[src/rtl/des_key_sched_seq_if.sv]
`default_nettype none
// ---------------------------------------------------------------------------
// des_key_sched_seq_if : key-load and subkey-stream handshake bundle. Rev 1.0
// ---------------------------------------------------------------------------
interface des_key_sched_seq_if #(
  parameter int KEY_COUNT = 1,
  parameter int KIDX_W    = 2
) ();
  logic                    key_valid;
  logic                    key_ready;
  logic [64*KEY_COUNT-1:0] key_in;
  logic                    mode_dec;
  logic                    abort;
  logic                    rk_valid;
  logic                    rk_ready;
  logic [47:0]             rk_data;
  logic [3:0]              rk_round;
  logic [KIDX_W-1:0]       rk_key_idx;
  logic                    rk_last;
  logic                    busy;

  modport master (
    output key_valid, key_in, mode_dec, abort, rk_ready,
    input  key_ready, rk_valid, rk_data, rk_round, rk_key_idx, rk_last, busy
  );

  modport slave (
    input  key_valid, key_in, mode_dec, abort, rk_ready,
    output key_ready, rk_valid, rk_data, rk_round, rk_key_idx, rk_last, busy
  );
endinterface
`default_nettype wire

[src/rtl/des_key_sched_seq.sv]
`default_nettype none
// ---------------------------------------------------------------------------
// des_key_sched_seq : sequential DES/3DES subkey streamer, one PC1/PC2. Rev 1.0
// ---------------------------------------------------------------------------
module des_key_sched_seq #(
  parameter int KEY_COUNT = 1,
  parameter int KIDX_W    = 2
) (
  input wire logic          clk,
  input wire logic          rst,
  des_key_sched_seq_if.slave bus
);

  generate
    if (KEY_COUNT != 1 && KEY_COUNT != 3) begin : g_bad_key_count
      $error("des_key_sched_seq: KEY_COUNT must be 1 or 3");
    end
  endgenerate

  localparam int PC1_TAB [0:55] = '{
    57, 49, 41, 33, 25, 17,  9,  1, 58, 50, 42, 34, 26, 18,
    10,  2, 59, 51, 43, 35, 27, 19, 11,  3, 60, 52, 44, 36,
    63, 55, 47, 39, 31, 23, 15,  7, 62, 54, 46, 38, 30, 22,
    14,  6, 61, 53, 45, 37, 29, 21, 13,  5, 28, 20, 12,  4};

  localparam int PC2_TAB [0:47] = '{
    14, 17, 11, 24,  1,  5,  3, 28, 15,  6, 21, 10,
    23, 19, 12,  4, 26,  8, 16,  7, 27, 20, 13,  2,
    41, 52, 31, 37, 47, 55, 30, 40, 51, 45, 33, 48,
    44, 49, 39, 56, 34, 53, 46, 42, 50, 36, 29, 32};

  // Bit n set means subkey K(n+1) uses a 2-position shift, clear means 1.
  localparam logic [15:0] SHIFT2 = 16'b0111_1110_1111_1100;

  typedef enum logic [0:0] {ST_IDLE = 1'b0, ST_RUN = 1'b1} state_t;

  function automatic logic [55:0] f_pc1(input logic [63:0] k);
    logic [55:0] r;
    r = '0;
    for (int i = 0; i < 56; i++) r[6'(55 - i)] = k[6'(64 - PC1_TAB[i])];
    return r;
  endfunction

  function automatic logic [47:0] f_pc2(input logic [55:0] cd);
    logic [47:0] r;
    r = '0;
    for (int i = 0; i < 48; i++) r[6'(47 - i)] = cd[6'(56 - PC2_TAB[i])];
    return r;
  endfunction

  function automatic logic [27:0] f_rl28(input logic [27:0] x, input logic two);
    return two ? {x[25:0], x[27:26]} : {x[26:0], x[27]};
  endfunction

  function automatic logic [27:0] f_rr28(input logic [27:0] x, input logic two);
    return two ? {x[1:0], x[27:2]} : {x[0], x[27:1]};
  endfunction

  function automatic logic [55:0] f_rotl(input logic [55:0] cd, input logic two);
    return {f_rl28(cd[55:28], two), f_rl28(cd[27:0], two)};
  endfunction

  function automatic logic [55:0] f_rotr(input logic [55:0] cd, input logic two);
    return {f_rr28(cd[55:28], two), f_rr28(cd[27:0], two)};
  endfunction

  // 3DES EDE order: encrypt walks keys 0,1,2; decrypt walks 2,1,0.
  function automatic logic [1:0] f_kidx(input logic [1:0] step, input logic dec);
    if (KEY_COUNT == 1) return 2'd0;
    return dec ? (2'd2 - step) : step;
  endfunction

  // Middle key of an EDE triple runs opposite to the selected mode.
  function automatic logic f_dir(input logic [1:0] step, input logic dec);
    if (KEY_COUNT == 1) return dec;
    return dec ? (step != 2'd1) : (step == 2'd1);
  endfunction

  function automatic logic [63:0] f_sel_key(input logic [64*KEY_COUNT-1:0] keys,
                                            input logic [1:0] idx);
    logic [63:0] r;
    r = keys[63:0];
    for (int k = 0; k < KEY_COUNT; k++) if (idx == 2'(k)) r = keys[64*k +: 64];
    return r;
  endfunction

  // Decrypt starts from the unrotated C0/D0, which already yields K16.
  function automatic logic [55:0] f_load(input logic [63:0] key, input logic dec);
    logic [55:0] p;
    p = f_pc1(key);
    return dec ? p : f_rotl(p, 1'b0);
  endfunction

  state_t                  state_q, state_d;
  logic [64*KEY_COUNT-1:0] key_q, key_d;
  logic                    mode_q, mode_d;
  logic [3:0]              beat_q, beat_d;
  logic [1:0]              step_q, step_d;
  logic [55:0]             cd_q, cd_d;

  logic       run;
  logic       cur_dir;
  logic [1:0] cur_idx;
  logic       last_step;
  logic [3:0] beat_nxt;
  logic [1:0] step_nxt;

  always_comb begin
    run       = (state_q == ST_RUN);
    cur_dir   = f_dir(step_q, mode_q);
    cur_idx   = f_kidx(step_q, mode_q);
    last_step = (step_q == 2'(KEY_COUNT - 1));
    beat_nxt  = beat_q + 4'd1;
    step_nxt  = step_q + 2'd1;
  end

  always_comb begin
    state_d = state_q;
    key_d   = key_q;
    mode_d  = mode_q;
    beat_d  = beat_q;
    step_d  = step_q;
    cd_d    = cd_q;
    case (state_q)
      ST_IDLE: begin
        if (bus.key_valid) begin
          key_d   = bus.key_in;
          mode_d  = bus.mode_dec;
          beat_d  = 4'd0;
          step_d  = 2'd0;
          cd_d    = f_load(f_sel_key(bus.key_in, f_kidx(2'd0, bus.mode_dec)),
                           f_dir(2'd0, bus.mode_dec));
          state_d = ST_RUN;
        end
      end
      ST_RUN: begin
        if (bus.rk_ready) begin
          if (beat_q == 4'd15) begin
            if (last_step) begin
              state_d = ST_IDLE;
            end else begin
              step_d = step_nxt;
              beat_d = 4'd0;
              cd_d   = f_load(f_sel_key(key_q, f_kidx(step_nxt, mode_q)),
                              f_dir(step_nxt, mode_q));
            end
          end else begin
            beat_d = beat_nxt;
            // Undo the shift of the subkey just emitted when walking K16..K1.
            cd_d   = cur_dir ? f_rotr(cd_q, SHIFT2[4'(5'd16 - {1'b0, beat_nxt})])
                             : f_rotl(cd_q, SHIFT2[beat_nxt]);
          end
        end
      end
      default: state_d = ST_IDLE;
    endcase
    if (bus.abort) state_d = ST_IDLE;
  end

  always_ff @(posedge clk) begin
    if (rst) begin
      state_q <= ST_IDLE;
      key_q   <= '0;
      mode_q  <= 1'b0;
      beat_q  <= 4'd0;
      step_q  <= 2'd0;
      cd_q    <= '0;
    end else begin
      state_q <= state_d;
      key_q   <= key_d;
      mode_q  <= mode_d;
      beat_q  <= beat_d;
      step_q  <= step_d;
      cd_q    <= cd_d;
    end
  end

  assign bus.key_ready  = !run;
  assign bus.busy       = run;
  assign bus.rk_valid   = run;
  assign bus.rk_data    = run ? f_pc2(cd_q) : 48'd0;
  assign bus.rk_round   = run ? (cur_dir ? (4'd15 - beat_q) : beat_q) : 4'd0;
  assign bus.rk_key_idx = run ? KIDX_W'(cur_idx) : '0;
  assign bus.rk_last    = run && last_step && (beat_q == 4'd15);

endmodule
`default_nettype wire

[src/flat_wrapper.sv]
// flat-port wrapper written by rule: the top's interface ports become plain ports
module des_key_sched_seq_flat 
#(
  parameter int KEY_COUNT = 1,
  parameter int KIDX_W    = 2
)
  (clk, rst, bus_key_valid, bus_key_in, bus_mode_dec, bus_abort, bus_rk_ready, bus_key_ready, bus_rk_valid, bus_rk_data, bus_rk_round, bus_rk_key_idx, bus_rk_last, bus_busy);
  des_key_sched_seq_if #(.KEY_COUNT(KEY_COUNT), .KIDX_W(KIDX_W)) bus_i ();
  input wire logic clk;
  input wire logic rst;
  input wire logic [$bits(bus_i.key_valid)-1:0] bus_key_valid;
  input wire logic [$bits(bus_i.key_in)-1:0] bus_key_in;
  input wire logic [$bits(bus_i.mode_dec)-1:0] bus_mode_dec;
  input wire logic [$bits(bus_i.abort)-1:0] bus_abort;
  input wire logic [$bits(bus_i.rk_ready)-1:0] bus_rk_ready;
  output wire logic [$bits(bus_i.key_ready)-1:0] bus_key_ready;
  output wire logic [$bits(bus_i.rk_valid)-1:0] bus_rk_valid;
  output wire logic [$bits(bus_i.rk_data)-1:0] bus_rk_data;
  output wire logic [$bits(bus_i.rk_round)-1:0] bus_rk_round;
  output wire logic [$bits(bus_i.rk_key_idx)-1:0] bus_rk_key_idx;
  output wire logic [$bits(bus_i.rk_last)-1:0] bus_rk_last;
  output wire logic [$bits(bus_i.busy)-1:0] bus_busy;
  assign bus_i.key_valid = bus_key_valid;
  assign bus_i.key_in = bus_key_in;
  assign bus_i.mode_dec = bus_mode_dec;
  assign bus_i.abort = bus_abort;
  assign bus_i.rk_ready = bus_rk_ready;
  assign bus_key_ready = bus_i.key_ready;
  assign bus_rk_valid = bus_i.rk_valid;
  assign bus_rk_data = bus_i.rk_data;
  assign bus_rk_round = bus_i.rk_round;
  assign bus_rk_key_idx = bus_i.rk_key_idx;
  assign bus_rk_last = bus_i.rk_last;
  assign bus_busy = bus_i.busy;
  des_key_sched_seq #(.KEY_COUNT(KEY_COUNT), .KIDX_W(KIDX_W)) u_core (.clk(clk), .rst(rst), .bus(bus_i));
endmodule
[config.mk]
export PLATFORM = ihp-sg13g2
export DESIGN_NAME = des_key_sched_seq_flat
export DESIGN_NICKNAME = d
export VERILOG_FILES = /design/src/rtl/des_key_sched_seq_if.sv /design/src/rtl/des_key_sched_seq.sv /design/src/flat_wrapper.sv
export SDC_FILE = /design/constraint.sdc
export NUM_CORES = 1
export LEC_CHECK = 0
export BUFFER_PORTS_ARGS = -buffer_cell sg13g2_buf_2
export CORE_MARGIN = 20
export CORE_UTILIZATION = 60
export CTS_BUF_LIST = sg13g2_buf_8
export CTS_CLUSTER_SIZE = 4
export DETAILED_ROUTE_END_ITERATION = 16
export PLACE_DENSITY = 0.95
export SLEW_MARGIN = 20
export SYNTH_ARGS = -nofsm -noshare
export SYNTH_HDL_FRONTEND = slang
export SYNTH_SLANG_ARGS = --single-unit
export TNS_END_PERCENT = 10
[constraint.sdc]
create_clock -name clk -period 2.2 [get_ports clk]
set_clock_uncertainty 0.15 [all_clocks]
set_input_delay 0.33 -clock clk [delete_from_list [all_inputs] [get_ports clk]]
set_output_delay 0.33 -clock clk [all_outputs]
set_load 0.1 [all_outputs]
### Word-level counts from Yosys, hierarchy flattened

Memories as Yosys holds them, arrays and structs flattened.
Cells that the tools add are included.

| storage, ports and cells | value |
|---|---|
| ROM bits | 32 |
| logic and storage cells | 61 |
| bits in registers | 93 |
| latch bits | 0 |
| bits in writable memories | 0 |
| memories | 2 |
| output and inout port bits | 58 |

Memory list:

| memory | depth | width | read ports | clocked after memory_dff | write ports | line | RTL |
|---|---|---|---|---|---|---|---|
| (no name shown) | 16 | 1 | 1 | 0 | 0 | des_key_sched_seq.sv:150 | `cd_d = cur_dir ? f_rotr(cd_q, SHIFT2[4'(5'd16 - {1'b0, beat_nxt})])` |
| (no name shown) | 16 | 1 | 1 | 0 | 0 | des_key_sched_seq.sv:151 | `: f_rotl(cd_q, SHIFT2[beat_nxt]);` |

| cells by class | value |
|---|---|
| bitwise gates (word level) | 1 |
| divide/modulo/power cells | 0 |
| $mul | 0 |
| order comparisons | 2 |
| reduce and logical (&&, ||, !) cells | 8 |
| shifts and indexed selects | 0 |
| $add $sub $neg | 4 |
| equal/unequal tests | 6 |
| multiplexer cells | 32 |

Operator list:

| kind | count |
|---|---|
| $mux W56 | 5 |
| $mux W28 | 4 |
| $pmux W56 S2 | 1 |
| $mux W33 | 2 |
| $mux W32 | 1 |
| $mux W4 | 6 |
| $lt A4 B5 Y1 const B | 2 |
| $mux W2 | 4 |
| $ne A2 B2 Y1 const B | 4 |
| $pmux W4 S2 | 1 |
| $mux W1 | 6 |
| $add A4 B1 Y4 const B | 1 |
| $eq A4 B4 Y1 const B | 1 |
| $pmux W2 S2 | 1 |
| $reduce_and A4 Y1 | 1 |
| $sub A1 B4 Y4 const A | 1 |
| $sub A4 B4 Y4 const A | 1 |
| $ne A3 B3 Y1 const B | 1 |
| $reduce_and A3 Y1 | 1 |
| $add A2 B1 Y2 const B | 1 |
| $logic_and A1 B1 Y1 | 2 |
| $logic_not A2 Y1 | 1 |
| $pmux W1 S2 | 1 |
| $reduce_and A2 Y1 | 1 |
| 3 further kinds | 3 |

### Depth between registers and ports, before layout

Gate-level depths: netlist (run 1).

| depth | value |
|---|---|
| word-level depth | 9 |
| gate-level depth with buffers | 9 |
| depth with buffers taken out | 5 |

### Least setup slack after synthesis (run 1)

No wires, ideal clock.

| timing path | value |
|---|---|
| kind | reg-to-output |
| from | register u_core.state_q, in the netlist u_core.bus.busy |
| to | output port bus_rk_data[10] |
| data arrival time | 1.970 ns |
| slack | -0.250 ns |
| cell stages (with the launch flop) | 6 |
| data required time | 1.720 ns |
| buffers on the path | 3 |
| cells stage by stage | dfrbpq_1 buf_2 inv_1 buf_1 buf_1 nor2_1 |

| between the ends | value |
|---|---|
| longest elaborated chain between the ends | 1 |

Ends and longest elaborated chain:

| element | line | RTL |
|---|---|---|
| start: declaration | des_key_sched_seq.sv:94 | `state_t state_q, state_d;` |
| start signal: assignment | des_key_sched_seq.sv:169 | `state_q <= state_d;` |
| $mux W32 | des_key_sched_seq.sv:181 | `assign bus.rk_data = run ? f_pc2(cd_q) : 48'd0;` |
| end: declaration | flat_wrapper.sv:18 | `output wire logic [$bits(bus_i.rk_data)-1:0] bus_rk_data;` |

No other way between the ends. The select of a mux whose other input is x is not followed.

### Worst setup path in the final report (run 1)

| timing path | value |
|---|---|
| from | register u_core.state_q, in the netlist u_core.bus.busy |
| to | output port bus_rk_data[21] |

Same word-level chain as after synthesis.

==> impl_metrics.tcl, run 1 <==
set metrics [dict create \
    leakagePower_uw 0.407 \
    hold_viol_final 0 \
    areaGrowthSynthToFinish_pct 12.4 \
    viasPerCell 6.37 \
    slew_headroom 0.849 \
    numPlacedInstances 838 \
    rsz0062_at_grt "no" \
    wl_metal2_mm 12.4 \
    whs_path_depth 2 \
    period_share 0.912 \
    ys_ff_latch 80 \
    cts.clk_slew.worst_paths_ps 30 \
    drc 0 \
    grt_max_degree 17 \
    crit_type "flop to primary output" \
    cts_resized 0 \
    syn_area_per_cell_um2 15.8 \
    dieWidth_um 175 \
    p_seq_frac 0.590 \
    cp-start-kind "flop" \
    fill_cells 858 \
    grt_pass1_vias 5247 \
    crit_fanout 8 \
    hpwl_mm 18.0 \
    tightest_slew_ps 378 \
    finalMaxSlewViolations 0 \
    ant_nets 0 \
    power_frac_comb 0.141 \
    worst-path-buf-inv 5 \
    setup_viol 0 \
    crit_slowest_cell "dfrbpq_1" \
    cts_root_buffer "buf_8" \
    place.gp.congestion 0.510 \
    crit_required_ps 1720 \
    wl_metal3_mm 8.91 \
    ys_seq_area_frac 0.357 \
    cts_hold_buf 0 \
    htree_levels 4 \
    cp_num_cells 6 \
    grt_pass1_wl_mm 36.3 \
    synthCells 694 \
    synth.distinct_cells 33 \
    drive_gt1_frac 0.0924 \
    p_per_area_nw_per_um2 285 \
    rows 35 \
    fp.dieH_um 175 \
    arrival_ps 1530 \
    vias 5445 \
    ys_warn_count 1 \
    firstDrtPassIters 4 \
    cts_buffers 17 \
    wl_per_cell_um 27.1 \
    clk_path_buf_depth 2 \
    path_delay_family "buffers and inverters" \
    p_sw_frac 0.208 \
    topRoutingLayerUsed "Metal5" \
    fin_cells 855 \
    pwr-share-clk 0.269 \
    start_util 0.615 \
    grt_usage 0.102 \
    cts_setup_buffers 0 \
    dieArea_um2 30700 \
    drt_iter0_markers 485 \
    io_pins 128 \
    intPower_uw 2780 \
    layout.nets 927 \
    drt-total-wl_mm 23.2 \
    clock_latency_ps 230 \
    drv_fanout 1 \
    crit_chain "buf_1 -> inv_1 -> buf_1 -> buf_1 -> nor2_1 -> buf_2" \
    wl_metal4_mm 1.83 \
    gr-total-overflow 0 \
    switchingPower_uw 730 \
    antenna_found_initial 0 \
    critPathMaxStageDelay_ps 250 \
    violations "fanout limit" \
    cts_tree "built" \
    irDropWorstVdd_uv 10500 \
    endpoint_kind "primary output" \
    clock.fmax_mhz 498 \
    clock_sinks 80 \
    reg2reg_depth 7 \
    status "finished, violations left" \
    crit_top_cell "buf_1" \
    fin_crit_ps 2010 \
    io_buffers 55 \
    core_um2 17800 \
    syn_area_um2 11000 \
    post-route-util 0.691 \
    hold_slack_ps 77.2 \
    num_antenna_cells 0 \
    worstHoldPathType "input port to flop" \
    maxCapViolCount 0 \
    power_uw 3510 \
    n_tap_cell 0 \
]
==> cells in the final DEF, fill, tap and decap left out <==
master,synthesis,layout
buf_2,22,60
mux4_1,50,50
a21o_1,17,17
buf_8,3,17
nor2_2,1,1
nor3_1,18,18
nand2_1,88,88
xor2_1,1,1
xnor2_1,5,5
a22oi_1,13,13
a21oi_2,1,1
buf_1,61,78
and2_1,21,21
dfrbpq_1,80,80
and4_1,1,1
or3_1,3,3
a21oi_1,47,47
inv_1,49,49
or4_1,2,2
a221oi_1,9,9
nor4_1,4,4
nand4_1,4,4
mux2_1,23,23
tielo,1,24
nand3_1,11,11
tiehi,1,80
nand2b_1,13,13
or2_1,3,3
nor2b_1,18,18
o21ai_1,77,77
nor2_1,37,37
==> final timing paths <==
path                                      start  slack [ps]                            to
setup / recovery     u_core.bus.busy$_SDFF_PP0_         190               bus_rk_data[21]
hold / removal                        bus_abort          80    u_core.bus.busy$_SDFF_PP0_
hold reg to reg    u_core.key_q[2]$_SDFFE_PP0P_         160  u_core.key_q[2]$_SDFFE_PP0P_
setup reg to reg  u_core.beat_q[2]$_SDFFE_PP0P_         300  u_core.cd_q[23]$_SDFFE_PP0P_
==> cell type report <==
| type | count | area, µm² | area share |
|---|---|---|---|
| sequential | 80 | 3920 | 0.318 |
| multi-input combinational | 467 | 5890 | 0.477 |
| timing repair buffer | 138 | 1110 | 0.0900 |
| inverter | 49 | 267 | 0.0216 |
| tie | 104 | 755 | 0.0612 |
| clock buffer | 17 | 401 | 0.0325 |
==> metal layers <==
metal,track usage,vias up
Metal1,-,2731
Metal2,0.287,2432
Metal3,0.134,273
Metal4,0.00753,9
Metal5,0,-
==> metrics by stage <==
step,area [µm²],setup TNS [ps],worst slack [ps]
finish,12300,0,193
global route,12300,0,87.5
CTS,12300,0,176
detailed placement,11900,0,346
global placement,11900,0,408
floorplan,11700,-2250,-250
==> cells in the mapped netlist (all sizes together) <==
library cell   n  area share
or3            3      0.0035
nor2b         18       0.015
nor2          38       0.025
o21ai         77       0.064
or4            2      0.0026
xnor2          5      0.0066
dfrbpq        80        0.36
nand2         88       0.058
nor3          18       0.015
inv           49       0.024
nor4           4      0.0040
a21oi         48       0.040
and2          21       0.017
xor2           1      0.0013
nand4          4      0.0040
mux2          23       0.038
or2            3      0.0025
a21o          17       0.020
a221oi         9       0.012
and4           1      0.0013
a22oi         13       0.013
buf           96       0.081
nand3         11      0.0091
tiehi          1     0.00066
tielo          1     0.00066
nand2b        13       0.011
mux4          50        0.17
==> worst register-to-register path: cells and delay by family, from the launching register on <==
kind / cells / stage delay (ps)
flops: 1 / 260
buf+inv: 2 / 390
simple gates: 3 / 660
compound gates: 2 / 320
==> sequential cells by signal (all words and copies together) (netlist names) <==
register	count
u_core.bus.busy	1
u_core.beat_q	4
u_core.key_q	16
u_core.cd_q	56
u_core.step_q	2
u_core.cur_dir	1
==> power by group through the flow <==
stage               sequential (µW)  combinational (µW)  clock, µW
CTS                            2070                 487        953
detailed placement             2090                 484          0
finish                         2070                 495        944
global route                   2080                 526       1010
floorplan                      2070                 423          0
global placement               2090                 475          0
==> cell families (layout without fill, tap and decap cells) <==
group | after synthesis | after routing | synth area share
compound gates | 164 | 164 | 0.148
xor+xnor | 6 | 6 | 0.00794
buf+inv | 145 | 204 | 0.105
flops | 80 | 80 | 0.357
mux | 73 | 73 | 0.212
other cells | 2 | 104 | 0.00132
simple gates | 224 | 224 | 0.168
Note: power is estimated with default switching activity, not from simulation.
==> run 2, diff against run 1 <==
--- a/config.mk
+++ b/config.mk
@@ -7,11 +7,11 @@
 export LEC_CHECK = 0
 export BUFFER_PORTS_ARGS = -buffer_cell sg13g2_buf_2
 export CORE_MARGIN = 20
-export CORE_UTILIZATION = 60
+export CORE_UTILIZATION = 53
 export CTS_BUF_LIST = sg13g2_buf_8
 export CTS_CLUSTER_SIZE = 4
 export DETAILED_ROUTE_END_ITERATION = 16
-export PLACE_DENSITY = 0.95
+export PLACE_DENSITY = 0.89
 export SLEW_MARGIN = 20
 export SYNTH_ARGS = -nofsm -noshare
 export SYNTH_HDL_FRONTEND = slang
==> constraint.sdc (replaced) <==
create_clock -name clk -period 1.6 [get_ports clk]
set_clock_uncertainty 0.15 [all_clocks]
set_input_delay 0.24 -clock clk [delete_from_list [all_inputs] [get_ports clk]]
set_output_delay 0.24 -clock clk [all_outputs]
set_load 0.1 [all_outputs]
==> run 2 against run 1 <==
Clock-buffer cell count did not move; largest power group unchanged; sequential cell count did not move; sequential power rose by 38%; global-route usage fell by 0.77 points; clock power rose by 47%; the flow still finishes with violations (fanout limit); combinational power rose by 45%; sequential share of layout area fell by 1.8 points; via count barely moved; total power rose by 41%; routed wire length rose by 0.22%.
==> impl_metrics.tcl, run 2 (synthesized netlist as in run 1, its figures left out) <==
set metrics [dict create \
    r2r_start "u_core.beat_q[0]$_SDFFE_PP0P_" \
    fin_crit_ps 1540 \
    irDropWorstVdd_uv 10700 \
    fp.dieH_um 184 \
    final_cell_mix "nand2_1, tiehi, o21ai_1" \
    rows 37 \
    htree_levels 4 \
    arrival_ps 1500 \
    hold_viol_final 0 \
    areaGrowthSynthToFinish_pct 19.6 \
    min_from "bus_key_in[27]" \
    clk_path_buf_depth 2 \
    top_regs "u_core.cd_q (56), u_core.key_q (16), u_core.beat_q (4)" \
    leakagePower_uw 0.514 \
    power_frac_comb 0.145 \
    clock_latency_ps 230 \
    start_util 0.547 \
    crit_type "flop to flop" \
    clock.fmax_mhz 651 \
    gr-total-overflow 0 \
    setup_viol 0 \
    cts.clk_slew.worst_paths_ps 30 \
    grt_usage 0.0943 \
    grt_max_degree 17 \
    maxCapViolCount 0 \
    endpoint_kind "flop" \
    power_uw 4950 \
    layout.nets 950 \
    post-route-util 0.654 \
    cts_tree "built" \
    grt_pass1_vias 5414 \
    drive_gt1_frac 0.162 \
    place.gp.congestion 0.501 \
    period_share 0.960 \
    viasPerCell 6.10 \
    pwr-share-clk 0.280 \
    dieArea_um2 33800 \
    cts_root_buffer "buf_8" \
    core_um2 20100 \
    intPower_uw 3880 \
    final_common_cell "nand2_1" \
    n_tap_cell 0 \
    firstDrtPassIters 4 \
    p_sw_frac 0.216 \
    io_buffers 55 \
    drt-total-wl_mm 23.3 \
    setup_tns_ps 0 \
    wl_per_cell_um 26.0 \
    cp-start-kind "flop" \
    crit_required_ps 1560 \
    switchingPower_uw 1070 \
    grt_pass1_wl_mm 36.8 \
    drv_fanout 1 \
    cts_buffers 17 \
    p_per_area_nw_per_um2 377 \
    vias 5450 \
    drt_iter0_markers 355 \
    crit_fanout 8 \
    p_seq_frac 0.575 \
    hpwl_mm 18.0 \
    io_pins 128 \
    crit_path_start "u_core.beat_q[0]$_SDFFE_PP0P_" \
    worstHoldPathType "input port to flop" \
    violations "fanout limit" \
    clock_sinks 80 \
    largest_reg_flops 56 \
    tightest_slew_ps 225 \
    ant_nets 0 \
    slew_headroom 0.910 \
    finalMaxSlewViolations 0 \
    antenna_found_initial 0 \
    dieWidth_um 184 \
    largest-register "u_core.cd_q" \
    drc 0 \
    num_antenna_cells 0 \
    status "finished, violations left" \
]
[run 2: worst paths after layout]
path,depth (start not counted),slack (ps),to
hold / removal,3,50,u_core.key_q[27]$_SDFFE_PP0P_
setup reg to reg,8,60,u_core.cd_q[19]$_SDFFE_PP0P_
hold reg to reg,2,170,u_core.key_q[1]$_SDFFE_PP0P_
setup / recovery,8,60,u_core.cd_q[19]$_SDFFE_PP0P_
[run 2: stage by stage]
| stage | cells | worst slack (ps) | hold slack, ps | instance area [µm²] |
|---|---|---|---|---|
| after floorplan | 796 | -198 | 135 | 11800 |
| after global placement | 858 | 21.9 | 148 | 12600 |
| after detailed placement | 858 | -47.5 | 156 | 12600 |
| after CTS | 891 | 4.07 | 32.8 | 13100 |
| after global routing | 893 | -18.5 | 34.3 | 13100 |
| final | 893 | 64.4 | 46.5 | 13100 |
[run 2: layout make-up]
cell class / count / area (µm²)
flip-flops and latches: 80 / 3930
fillers: 992 / 6940
multi-input cells: 467 / 5980
clock inverters: 15 / 81.6
repair buffers: 161 / 1710
clock buffers: 17 / 401
tie cells: 104 / 755
inverters: 49 / 269
[run 2: what timing repair did]
action	CTS	global route
setup buffers	0	2
pin swaps	1	2
resized for setup	11	7
setup endpoints to repair	13	48
endpoints found under the hold margin	1	0
hold buffers	1	0
[run 2: metal layers]
metal,vias up,GRT usage,wire (µm)
Metal1,2796,-,-
Metal2,2428,0.256,12600
Metal3,226,0.133,9230
Metal4,0,0.00336,1400
Metal5,-,0,0
[run 2: critical path, stage by stage (launching register included)]
cell and delay, ps:
dfrbpq_2 210, or4_1 220, o21ai_1 50, buf_2 120
buf_8 100, buf_2 120, mux4_1 240, and2_1 90
a21o_1 110
[run 2: power groups by stage]
stage               Sequential, µW  Combinational (µW)  Clock (µW)
floorplan                     2840                 589           0
global placement              2870                 685           0
detailed placement            2870                 696           0
CTS                           2840                 702        1400
global route                  2850                 761        1480
finish                        2850                 716        1390
